===== config.mk =====
export PLATFORM = asap7
export DESIGN_NAME = gpr_wport_arbiter
export DESIGN_NICKNAME = d
export VERILOG_FILES = /design/src/rtl/gpr_wport_arbiter.sv
export SDC_FILE = /design/constraint.sdc
export NUM_CORES = 1
export LEC_CHECK = 0
export BUFFER_PORTS_ARGS = -buffer_cell BUFx2_ASAP7_75t_R
export CELL_PAD_IN_SITES_DETAIL_PLACEMENT = 1
export CELL_PAD_IN_SITES_GLOBAL_PLACEMENT = 1
export CORE_MARGIN = 0.75
export CORE_UTILIZATION = 45
export CORNER = BC
export DETAILED_ROUTE_END_ITERATION = 12
export GPL_TIMING_DRIVEN = 0
export PLACE_DENSITY = 0.92
export SYNTH_ARGS = -nofsm -noshare
export SYNTH_HDL_FRONTEND = slang
export SYNTH_SLANG_ARGS = --single-unit

===== constraint.sdc =====
# times in ps, capacitances in fF
create_clock -name clk_i -period 650 [get_ports clk_i]
set_input_delay 97.5 -clock clk_i [delete_from_list [all_inputs] [get_ports clk_i]]
set_output_delay 97.5 -clock clk_i [all_outputs]
set_load 5 [all_outputs]

===== src/rtl/gpr_wport_arbiter.sv =====
// Arbitrates WB commits and buffered long-latency results onto the single GPR write port.
// Optional feature macro: GPR_ARB_BYPASS_EN (LL result skips an empty FIFO when WB is idle).
package core_pkg;
  localparam int DATA_WIDTH    = 32;
  localparam int RF_ADDR_WIDTH = 5;
endpackage

module gpr_wport_arbiter #(
  parameter int DATA_WIDTH    = core_pkg::DATA_WIDTH,
  parameter int RF_ADDR_WIDTH = core_pkg::RF_ADDR_WIDTH,
  parameter int FIFO_DEPTH    = 2,
  parameter int MAX_WAIT      = 4
) (
  input  logic                     clk_i,
  input  logic                     rstn_i,
  input  logic                     wb_valid_i,
  input  logic [RF_ADDR_WIDTH-1:0] wb_rd_i,
  input  logic [DATA_WIDTH-1:0]    wb_wdata_i,
  output logic                     wb_stall_o,
  input  logic                     lu_valid_i,
  output logic                     lu_ready_o,
  input  logic [RF_ADDR_WIDTH-1:0] lu_rd_i,
  input  logic [DATA_WIDTH-1:0]    lu_wdata_i,
  output logic                     gpr_we_o,
  output logic [RF_ADDR_WIDTH-1:0] gpr_waddr_o,
  output logic [DATA_WIDTH-1:0]    gpr_wdata_o,
  output logic                     lu_pending_o
);

  localparam int PTR_W = $clog2(FIFO_DEPTH);
  localparam int AGE_W = $clog2(MAX_WAIT + 1);
  localparam logic [AGE_W-1:0] AGE_MAX = AGE_W'(MAX_WAIT);
  localparam logic [AGE_W-1:0] AGE_ONE = {{(AGE_W-1){1'b0}}, 1'b1};
  localparam logic [PTR_W:0]   PTR_ONE = {{PTR_W{1'b0}}, 1'b1};
  localparam logic [RF_ADDR_WIDTH-1:0] RD_ZERO = {RF_ADDR_WIDTH{1'b0}};

  logic [RF_ADDR_WIDTH-1:0] rd_mem_r   [FIFO_DEPTH];
  logic [DATA_WIDTH-1:0]    data_mem_r [FIFO_DEPTH];
  logic [PTR_W:0]           wptr_r;
  logic [PTR_W:0]           rptr_r;
  logic [AGE_W-1:0]         age_r;

  logic                     empty_s;
  logic                     full_s;
  logic                     bypass_s;
  logic                     push_s;
  logic                     grant_ll_s;
  logic                     grant_wb_s;
  logic                     win_valid_s;
  logic [RF_ADDR_WIDTH-1:0] win_rd_s;
  logic [DATA_WIDTH-1:0]    win_data_s;

  // Extra MSB on the pointers separates "full" from "empty" when the index bits match.
  assign empty_s = (wptr_r == rptr_r);
  assign full_s  = (wptr_r[PTR_W] != rptr_r[PTR_W]) &&
                   (wptr_r[PTR_W-1:0] == rptr_r[PTR_W-1:0]);

`ifdef GPR_ARB_BYPASS_EN
  assign bypass_s = lu_valid_i && empty_s && !wb_valid_i;
`else
  assign bypass_s = 1'b0;
`endif

  assign push_s       = lu_valid_i && !full_s && !bypass_s;
  assign lu_ready_o   = !full_s;
  assign lu_pending_o = !empty_s;
  assign wb_stall_o   = wb_valid_i && grant_ll_s;

  // Fixed-priority write-port arbitration: aged LL head, then WB, then any LL, then bypass.
  always_comb begin
    grant_ll_s  = 1'b0;
    grant_wb_s  = 1'b0;
    win_valid_s = 1'b0;
    win_rd_s    = RD_ZERO;
    win_data_s  = {DATA_WIDTH{1'b0}};
    if (!empty_s && (age_r >= AGE_MAX)) begin
      grant_ll_s = 1'b1;
    end else if (wb_valid_i) begin
      grant_wb_s = 1'b1;
    end else if (!empty_s) begin
      grant_ll_s = 1'b1;
    end else begin
      grant_ll_s = 1'b0;
    end
    if (grant_ll_s) begin
      win_valid_s = 1'b1;
      win_rd_s    = rd_mem_r[rptr_r[PTR_W-1:0]];
      win_data_s  = data_mem_r[rptr_r[PTR_W-1:0]];
    end else if (grant_wb_s) begin
      win_valid_s = 1'b1;
      win_rd_s    = wb_rd_i;
      win_data_s  = wb_wdata_i;
    end else if (bypass_s) begin
      win_valid_s = 1'b1;
      win_rd_s    = lu_rd_i;
      win_data_s  = lu_wdata_i;
    end else begin
      win_valid_s = 1'b0;
    end
  end

  // FIFO read/write pointers; a pop is exactly an LL grant.
  always_ff @(posedge clk_i or negedge rstn_i) begin
    if (!rstn_i) begin
      wptr_r <= {(PTR_W+1){1'b0}};
      rptr_r <= {(PTR_W+1){1'b0}};
    end else begin
      if (push_s) begin
        wptr_r <= wptr_r + PTR_ONE;
      end else begin
        wptr_r <= wptr_r;
      end
      if (grant_ll_s) begin
        rptr_r <= rptr_r + PTR_ONE;
      end else begin
        rptr_r <= rptr_r;
      end
    end
  end

  // FIFO payload storage; contents are meaningless outside the pointer window.
  always_ff @(posedge clk_i) begin
    if (push_s) begin
      rd_mem_r[wptr_r[PTR_W-1:0]]   <= lu_rd_i;
      data_mem_r[wptr_r[PTR_W-1:0]] <= lu_wdata_i;
    end
  end

  // Saturating age of the FIFO head; restarts for every new head.
  always_ff @(posedge clk_i or negedge rstn_i) begin
    if (!rstn_i) begin
      age_r <= {AGE_W{1'b0}};
    end else if (empty_s || grant_ll_s) begin
      age_r <= {AGE_W{1'b0}};
    end else if (age_r != AGE_MAX) begin
      age_r <= age_r + AGE_ONE;
    end else begin
      age_r <= age_r;
    end
  end

  // Registered write port; rd=0 consumes the grant but suppresses the write and holds addr/data.
  always_ff @(posedge clk_i or negedge rstn_i) begin
    if (!rstn_i) begin
      gpr_we_o    <= 1'b0;
      gpr_waddr_o <= RD_ZERO;
      gpr_wdata_o <= {DATA_WIDTH{1'b0}};
    end else if (win_valid_s && (win_rd_s != RD_ZERO)) begin
      gpr_we_o    <= 1'b1;
      gpr_waddr_o <= win_rd_s;
      gpr_wdata_o <= win_data_s;
    end else begin
      gpr_we_o    <= 1'b0;
      gpr_waddr_o <= gpr_waddr_o;
      gpr_wdata_o <= gpr_wdata_o;
    end
  end

endmodule


After elaboration in Yosys (flattened, before gate mapping)
Memory sizes are Yosys's and may differ from the RTL's.
Index checks and enable logic that the tools add are counted.
{"block": "word_totals", "regBits": 45, "latch_bits": 0, "ram_bits": 74, "romBits": 0, "inputBits": 78, "output_inout_bits": 41, "elab_cells": 42, "n_memories": 2}
{"name": "data_mem_r", "depth": 2, "word_bits": 32, "rd": 1, "rd_clocked_by_memory_dff": 0, "write_ports": 1, "line_no": "38", "rtl": "logic [DATA_WIDTH-1:0] data_mem_r [FIFO_DEPTH];"}
{"name": "rd_mem_r", "depth": 2, "word_bits": 5, "rd": 1, "rd_clocked_by_memory_dff": 0, "write_ports": 1, "line_no": "37", "rtl": "logic [RF_ADDR_WIDTH-1:0] rd_mem_r [FIFO_DEPTH];"}
{"block": "classes", "n_addsub": 3, "mul": 0, "n_div": 0, "n_lt_le_gt_ge": 1, "eq_ne": 4, "n_shift": 0, "mux": 16, "n_bitwise": 0, "n_reduce_logical": 10}
{"op": "32-bit two-way mux", "count": 2}
{"op": "1-bit two-way mux", "count": 10}
{"op": "5-bit two-way mux", "count": 2}
{"op": "3-bit two-way mux", "count": 2}
{"op": "1-bit logical AND", "count": 5}
{"op": "5-bit nonzero test", "count": 1}
{"op": "2-bit by 1-bit adder with 2-bit output (second input constant)", "count": 2}
{"op": "3-bit by 1-bit adder with 3-bit output (second input constant)", "count": 1}
{"op": "3-bit greater-or-equal comparator (second input constant)", "count": 1}
{"op": "3-bit inequality test (second input constant)", "count": 1}
{"op": "2-bit equality test", "count": 1}
{"op": "1-bit zero test", "count": 2}
{"op": "2-bit nonzero test", "count": 1}
{"op": "1-bit equality test", "count": 1}
{"op": "1-bit logical OR", "count": 1}
{"op": "1-bit inequality test", "count": 1}

Logic depth before layout (Yosys ltp)
Gate-level depths: netlist of run 1.
{"block": "depth", "word_depth": 9, "mapped_depth": 10, "depth_no_buf": 6}

Worst setup path before layout of run 1
OpenSTA, ideal clock, no wires.
{"block": "synth_timing", "kind": "input-to-reg", "from": "in wb_valid_i", "to": "reg gpr_wdata_o[0]", "arrival_ps": 252.6, "t_required_ps": 635.4, "slack_ps": 382.8, "path_stages": 9, "path_buffers": 4, "path_cell_list": "BUFx2 -> AO221x1 -> BUFx6f -> OAI22x1 -> AO21x1 -> BUFx3 -> NOR3x2 -> BUFx6f -> OA21x2"}
{"block": "synth_via", "elab_chain_cells": 6, "word_cells_on_any_way": 12}
{"element": "start: declaration", "line_no": "16", "rtl": "input logic wb_valid_i,"}
{"element": "1-bit two-way mux", "line_no": "78", "rtl": "end else if (wb_valid_i) begin"}
{"element": "1-bit two-way mux", "line_no": "76", "rtl": "if (!empty_s && (age_r >= AGE_MAX)) begin"}
{"element": "5-bit two-way mux", "line_no": "89", "rtl": "end else if (grant_wb_s) begin"}
{"element": "5-bit two-way mux", "line_no": "85", "rtl": "if (grant_ll_s) begin"}
{"element": "5-bit nonzero test", "line_no": "148", "rtl": "end else if (win_valid_s && (win_rd_s != RD_ZERO)) begin"}
{"element": "1-bit logical AND", "line_no": "148"}
{"element": "end signal: assignment", "line_no": "147", "rtl": "gpr_wdata_o <= {DATA_WIDTH{1'b0}};"}
{"element": "end signal: assignment", "line_no": "151", "rtl": "gpr_wdata_o <= win_data_s;"}
{"element": "end signal: assignment", "line_no": "155", "rtl": "gpr_wdata_o <= gpr_wdata_o;"}
{"element": "end: declaration", "line_no": "26", "rtl": "output logic [DATA_WIDTH-1:0] gpr_wdata_o,"}
Parallel ways exist; a longest one is shown, timed or not.
A chain may end at the register's enable or synchronous reset.

Worst setup path in the final report of run 1
{"block": "layout_timing", "from": "reg wptr_r[0]", "to": "out wb_stall_o"}
{"block": "layout_via", "elab_chain_cells": 5, "word_cells_on_any_way": 7}
{"element": "start: declaration", "line_no": "39", "rtl": "logic [PTR_W:0] wptr_r;"}
{"element": "start signal: assignment", "line_no": "105", "rtl": "wptr_r <= {(PTR_W+1){1'b0}};"}
{"element": "start signal: assignment", "line_no": "109", "rtl": "wptr_r <= wptr_r + PTR_ONE;"}
{"element": "start signal: assignment", "line_no": "111", "rtl": "wptr_r <= wptr_r;"}
{"element": "2-bit equality test (*)", "line_no": "54", "rtl": "assign empty_s = (wptr_r == rptr_r);"}
{"element": "1-bit two-way mux or 1-bit zero test (tied branches)"}
{"element": "1-bit two-way mux or 1-bit logical AND (tied branches)", "line_no": "78, 76"}
{"element": "1-bit two-way mux (*)", "line_no": "76"}
{"element": "1-bit logical AND (*)", "line_no": "67", "rtl": "assign wb_stall_o = wb_valid_i && grant_ll_s;"}
{"element": "end: declaration", "line_no": "19", "rtl": "output logic wb_stall_o,"}
Mark *: on every way between the ends. The rest lies on a longest branch, timed or not.

==> flow_metrics.env, run 1 <==
export IMPL_status="finished clean"
export IMPL_cts_made_buffers=17
export IMPL_finalNetCount=799
export IMPL_crit_slowest_cell="DFFASRHQNx1"
export IMPL_via_count=5653
export IMPL_start_kind="register"
export IMPL_grt_start_max_net_pins=46
export IMPL_synth_top_area_share_pct=27.66
export IMPL_yosysTopAreaCell="DFFHQNx1"
export IMPL_hpwlAfterDp_mm=1.345
export IMPL_worstMarginPinSlew_ps=155.7
export IMPL_p_leak_nw=51.28
export IMPL_clk_latency_ps=61
export IMPL_fmax_mhz=3240
export IMPL_viasPerCell=6.811
export IMPL_core_um2=170.1
export IMPL_synth_most_common_cell="AO21x1"
export IMPL_yosys_top_cells_count="112 x AO21x1, 81 x NOR2x1, 74 x DFFHQNx1"
export IMPL_port_buffers=118
export IMPL_initial_core_util_pct=45.88
export IMPL_synth_cell_types=26
export IMPL_grt_pass1_wl_mm=2.852
export IMPL_fillers=1184
export IMPL_worst_path_dominant_cell_family="flip-flops"
export IMPL_critPathMaxFanout=7
export IMPL_ioPinCount=119
export IMPL_synth_area_top_cells="DFFHQNx1 28%, DFFASRHQNx1 22%, AO21x1 13%"
export IMPL_firstDrtPassIters=4
export IMPL_num_antenna_cells=0
export IMPL_drt_m2_wl_um=637
export IMPL_ys_ff_latch=119
export IMPL_cts_resized_gates=0
export IMPL_wl_mm=1.824
export IMPL_critical_path_class="reg2out"
export IMPL_wl_m4_um=167
export IMPL_final_setup_skew_ps=2.969
export IMPL_ctsHoldBuffers=0
export IMPL_std_cell_rows=48
export IMPL_ys_flop_type="DFFHQNx1"
export IMPL_ys_warn_count=1
export IMPL_ant_nets=0
export IMPL_place_congestion=0.5448
export IMPL_fp_dieArea_um2=215.1
export IMPL_track_usage_pct=10.76
export IMPL_power_density_nw_per_um2=19050
export IMPL_worstPathArrival_ps=211
export IMPL_netlist_instances=540
export IMPL_grt_pass1_vias=5872
export IMPL_synthToLayoutAreaGrowth_pct=24.89
export IMPL_reg2reg_slack_ps=394
export IMPL_maxSlewHeadroom_pct=51.34
export IMPL_min_period_ps=308.7
export IMPL_setup_viol_count_final=0
export IMPL_required_ps=553
export IMPL_critPathBufInv=1
export IMPL_slowest_delay_ps=57
export IMPL_drt_iter0_drc=86
export IMPL_cts_clk_slew_worst_paths_ps=11
export IMPL_clock_sinks=119
export IMPL_holdCritPathClass="reg2reg"
export IMPL_tns_ps=0
export IMPL_htree_levels=4
export IMPL_endpoint_kind="output pin"
export IMPL_vdd_drop_max_v=0.003945
export IMPL_maxSlewViolCount=0
export IMPL_wl_per_cell_um=2.198
export IMPL_async_reset_ff_share_pct=37.82
export IMPL_synth_area_um2=78.02
export IMPL_cts_tree="built"
export IMPL_yosysSeqAreaShare_pct=49.52
export IMPL_avgSynthCellArea_um2=0.1445
export IMPL_m3_length_um=940
export IMPL_root_buffer="BUFx4"
export IMPL_overflow=0
export IMPL_hold_viol=0
export IMPL_rsz0062_at_grt="no"
export IMPL_max_clock_path_buffers=2
export IMPL_drive_gt1_share_pct=33.24
export IMPL_period_share_pct=47.49
export IMPL_drcViolationCount=0
export IMPL_path_cells="XNOR2x1 -> NAND2x2 -> AND3x1 -> BUFx2"
export IMPL_dpl_cell_area_um2=91.34
export IMPL_dieWidth_um=14.67
export IMPL_maxCapViolCount=0
export IMPL_die_y_um=14.67
export IMPL_cts_setup_buffers=0
export IMPL_stdcell_area_um2=97.44
final cells by class:
class	instances	area [µm²]	area share [%]
sequential	119	38.64	39.65
multi-input combinational	333	33.46	34.34
timing repair buffer	118	8.602	8.828
clock buffer	29	5.905	6.060
buffer	43	3.951	4.055
tap	96	2.799	2.873
tie	45	1.968	2.020
inverter	44	1.925	1.975
clock inverter	3	0.1895	0.1945
logic make-up after synthesis:
kind of cell,Yosys count,synth area share (%)
xor+xnor,7,1.476
buf+inv,87,7.531
compound gates,191,25.34
simple gates,135,16.07
other cells,1,0.05606
flops,119,49.52
worst reg2reg max path, stage by stage (launching register included):
cell         delay (ps)
DFFASRHQNx1          57
XNOR2x1              32
AO21x1               26
AO221x1              28
OR2x2                21
BUFx6f               16
NOR3x2               22
BUFx6f               23
OA21x2               18
flip-flops by register name (all words and copies together) (netlist names):
| signal | flops |
|---|---|
| data_mem_r | 64 |
| gpr_wdata_o | 32 |
| rd_mem_r | 10 |
| gpr_waddr_o | 5 |
| age_r | 3 |
| rptr_r | 2 |
| wptr_r | 2 |
| gpr_we_o | 1 |
per-layer routing:
| layer | vias to the layer above | global-route usage [%] |
|---|---|---|
| M1 | 2171 | - |
| M3 | 362 | 23.33 |
| M6 | 0 | 0 |
| M4 | 92 | 3.251 |
| M7 | - | 0 |
| M2 | 3026 | 21.86 |
| M5 | 2 | 3.901 |
final timing paths:
| check | end | from | depth (start not counted) |
|---|---|---|---|
| setup / recovery | wb_stall_o | wptr_r[0] | 4 |
| hold / removal | gpr_waddr_o[2] | gpr_waddr_o[2] | 2 |
| setup reg to reg | gpr_wdata_o[23] | wptr_r[0] | 8 |
| hold reg to reg | gpr_waddr_o[2] | gpr_waddr_o[2] | 2 |
| max in group asynchronous | gpr_wdata_o[24] | rstn_i | 1 |
| min in group asynchronous | gpr_wdata_o[0] | rstn_i | 1 |
cells in the final DEF (no fill, tap or decap), types with 3 or more instances in the layout:
master and instances:
AND2x2 7, AND3x1 8, AO21x1 112, AO221x1 6, AOI21x1 3, BUFx10 16
BUFx12 5, BUFx2 143, BUFx3 11, BUFx4f 3, BUFx6f 9, DFFASRHQNx1 45
DFFHQNx1 74, INVx1 45, NAND2x1 3, NOR2x1 81, OA211x2 3, OA21x2 33
OAI22x1 33, OR4x1 32, TIEHIx1 45, XOR2x2 3
per-stage QoR:
step / setup WS, ps / hold slack, ps / instances / power (mW) / utilization, %
final: 341.3 / 46.10 / 830 / 1.856 / 57.30
after global routing: 333.5 / 47.85 / 830 / 1.912 / 57.30
after CTS: 340.4 / 46.27 / 830 / 1.862 / 57.30
after detailed placement: 351.1 / 46.04 / 798 / 1.493 / 53.71
after global placement: 351.7 / 45.36 / 798 / 1.472 / 53.71
after floorplan: 382.8 / 43.72 / 584 / 1.338 / -
power breakdown:
part / internal, mW / total [mW] / switching [mW]
sequential: 0.526 / 0.629 / 0.103
clock: 0.254 / 0.369 / 0.115
combinational: 0.392 / 0.858 / 0.467
total: 1.17 / 1.86 / 0.684
No activity file was read; power rests on OpenSTA's default activity.
==> run 2: changes to the inputs <==
==> constraint.sdc (replaced) <==
# times in ps, capacitances in fF
create_clock -name clk_i -period 300 [get_ports clk_i]
set_input_delay 45 -clock clk_i [delete_from_list [all_inputs] [get_ports clk_i]]
set_output_delay 45 -clock clk_i [all_outputs]
set_load 5 [all_outputs]
==> run 2 against run 1 <==
Against the previous run: hold slack lost 35 ps; wire length up 2.9%; largest cell class unchanged; critical path type is now reg2reg; global-route usage increased by 0.30 points; clock-buffer cell count is the same; critical path depth up 4; largest power group unchanged; core utilization is 1.6 points higher; via count up 3.3%; clock power grew 120%; register-to-register slack lost 350 ps.
==> flow_metrics.env, run 2 (same netlist as run 1, synthesis figures left out) <==
export IMPL_endpoint_kind="register"
export IMPL_port_buffers=118
export IMPL_reg2reg_slack_ps=43
export IMPL_drive_gt1_share_pct=36.53
export IMPL_critical_path_class="reg2reg"
export IMPL_min_period_ps=256.8
export IMPL_final_setup_skew_ps=2.981
export IMPL_p_leak_nw=52.94
export IMPL_cts_clk_slew_worst_paths_ps=11
export IMPL_rsz0062_at_grt="no"
export IMPL_worstPathArrival_ps=302
export IMPL_power_density_nw_per_um2=40280
export IMPL_worstMarginPinSlew_ps=157.7
export IMPL_track_usage_pct=11.06
export IMPL_hold_viol=0
export IMPL_start_kind="register"
export IMPL_dieWidth_um=14.67
export IMPL_ant_nets=0
export IMPL_cts_made_buffers=17
export IMPL_setup_viol_count_final=0
export IMPL_dp_cells=798
export IMPL_drcViolationCount=0
export IMPL_root_buffer="BUFx4"
export IMPL_grt_pass1_wl_mm=2.942
export IMPL_initial_core_util_pct=45.88
export IMPL_via_count=5837
export IMPL_clock_sinks=119
export IMPL_synthToLayoutAreaGrowth_pct=28.44
export IMPL_htree_levels=4
export IMPL_finalNetCount=837
export IMPL_holdCritPathClass="in2reg"
export IMPL_status="finished clean"
export IMPL_max_clock_path_buffers=2
export IMPL_final_cells=868
export IMPL_period_share_pct=85.61
export IMPL_maxSlewViolCount=0
export IMPL_fillers=1208
export IMPL_overflow=0
export IMPL_firstDrtPassIters=4
export IMPL_place_congestion=0.5448
export IMPL_fp_dieArea_um2=215.1
export IMPL_critPathMaxFanout=10
export IMPL_final_common_cell="BUFx2"
export IMPL_cts_tree="built"
export IMPL_vdd_drop_max_v=0.008592
export IMPL_multi_input_area_um2=33.46
export IMPL_grt_pass1_vias=6081
export IMPL_wl_per_cell_um=2.161
export IMPL_wl_mm=1.876
export IMPL_hpwlAfterDp_mm=1.345
export IMPL_mostFrequentLayoutCells="181 x BUFx2, 112 x AO21x1, 81 x NOR2x1, 74 x DFFHQNx1"
export IMPL_clk_latency_ps=60
export IMPL_viasPerCell=6.725
export IMPL_register_area_um2=38.64
export IMPL_maxCapViolCount=0
export IMPL_cts_resized_gates=0
export IMPL_grt_start_max_net_pins=46
export IMPL_num_antenna_cells=0
export IMPL_die_y_um=14.67
export IMPL_drt_iter0_drc=79
export IMPL_required_ps=345
export IMPL_fmax_mhz=3894
export IMPL_core_um2=170.1
export IMPL_largest_reg_flops=64
export IMPL_std_cell_rows=48
export IMPL_ioPinCount=119
export IMPL_maxSlewHeadroom_pct=50.72
export IMPL_tns_ps=0
[run 2: changes by cell type in the layout (fill, tap and decap cells not counted)]
| cell | before | now |
|---|---|---|
| BUFx2 | 143 | 181 |
[run 2: metrics by stage]
step                      hold WS (ps)  power [mW]  utilization [%]  area [µm²]  worst slack, ps
after floorplan                  28.10       2.898                -       79.94            70.87
after global placement           45.36       3.190            53.71       91.34            52.44
after detailed placement         46.04       3.234            53.71       91.34            49.75
after CTS                       0.1767       4.045            58.88       100.1            42.87
after global routing             6.976       4.155            58.92       100.2            36.04
final                            10.75       4.037            58.92       100.2            43.16
[run 2: area by class of cell]
cell class / count / area share, %
Tie cell: 45 / 1.964
Clock inverter: 3 / 0.1891
Sequential cell: 119 / 38.56
Clock buffer: 29 / 5.893
Multi-Input combinational cell: 333 / 33.39
Buffer: 43 / 3.943
Tap cell: 96 / 2.794
Inverter: 44 / 1.921
Timing Repair Buffer: 156 / 11.35
[run 2: path summary, 6_finish.rpt]
check | cells past startpoint | startpoint | endpoint
max | 8 | wptr_r[0] | gpr_wdata_o[26]
min | 3 | lu_wdata_i[23] | data_mem_r[0][23]
max reg2reg | 8 | wptr_r[0] | gpr_wdata_o[26]
min reg2reg | 2 | gpr_waddr_o[2] | gpr_waddr_o[2]
max in group asynchronous | 1 | rstn_i | gpr_wdata_o[24]
min in group asynchronous | 1 | rstn_i | gpr_wdata_o[0]
[run 2: critical path, cell delays in order (launching register included)]
cell and delay [ps]:
DFFASRHQNx1 56, XNOR2x1 31, AO21x1 25, AO221x1 28
OR2x2 21, BUFx6f 16, NOR3x2 21, BUFx6f 22
OA21x2 17
[run 2: report_power, final]
part	switching (mW)	internal, mW	total [mW]	leakage (nW)
Clock	0.249	0.550	0.799	5.72
Sequential	0.224	1.14	1.36	16.7
Combinational	1.02	0.857	1.87	30.5
Total	1.49	2.55	4.04	52.9
[run 2: routing by layer]
layer  track usage (%)  wire length (µm)  up-vias
M3               24.42               982      347
M6                   0                 0        0
M4               3.251               157       82
M2               22.39               664     3161
M5               3.589                71        0
M7                   0                 0        -
M1                   -                 -     2247
[run 2: repair_timing]
action	4_1_cts	5_1_grt
hold endpoints to repair	69	2
hold buffers	37	1
setup buffers	0	0
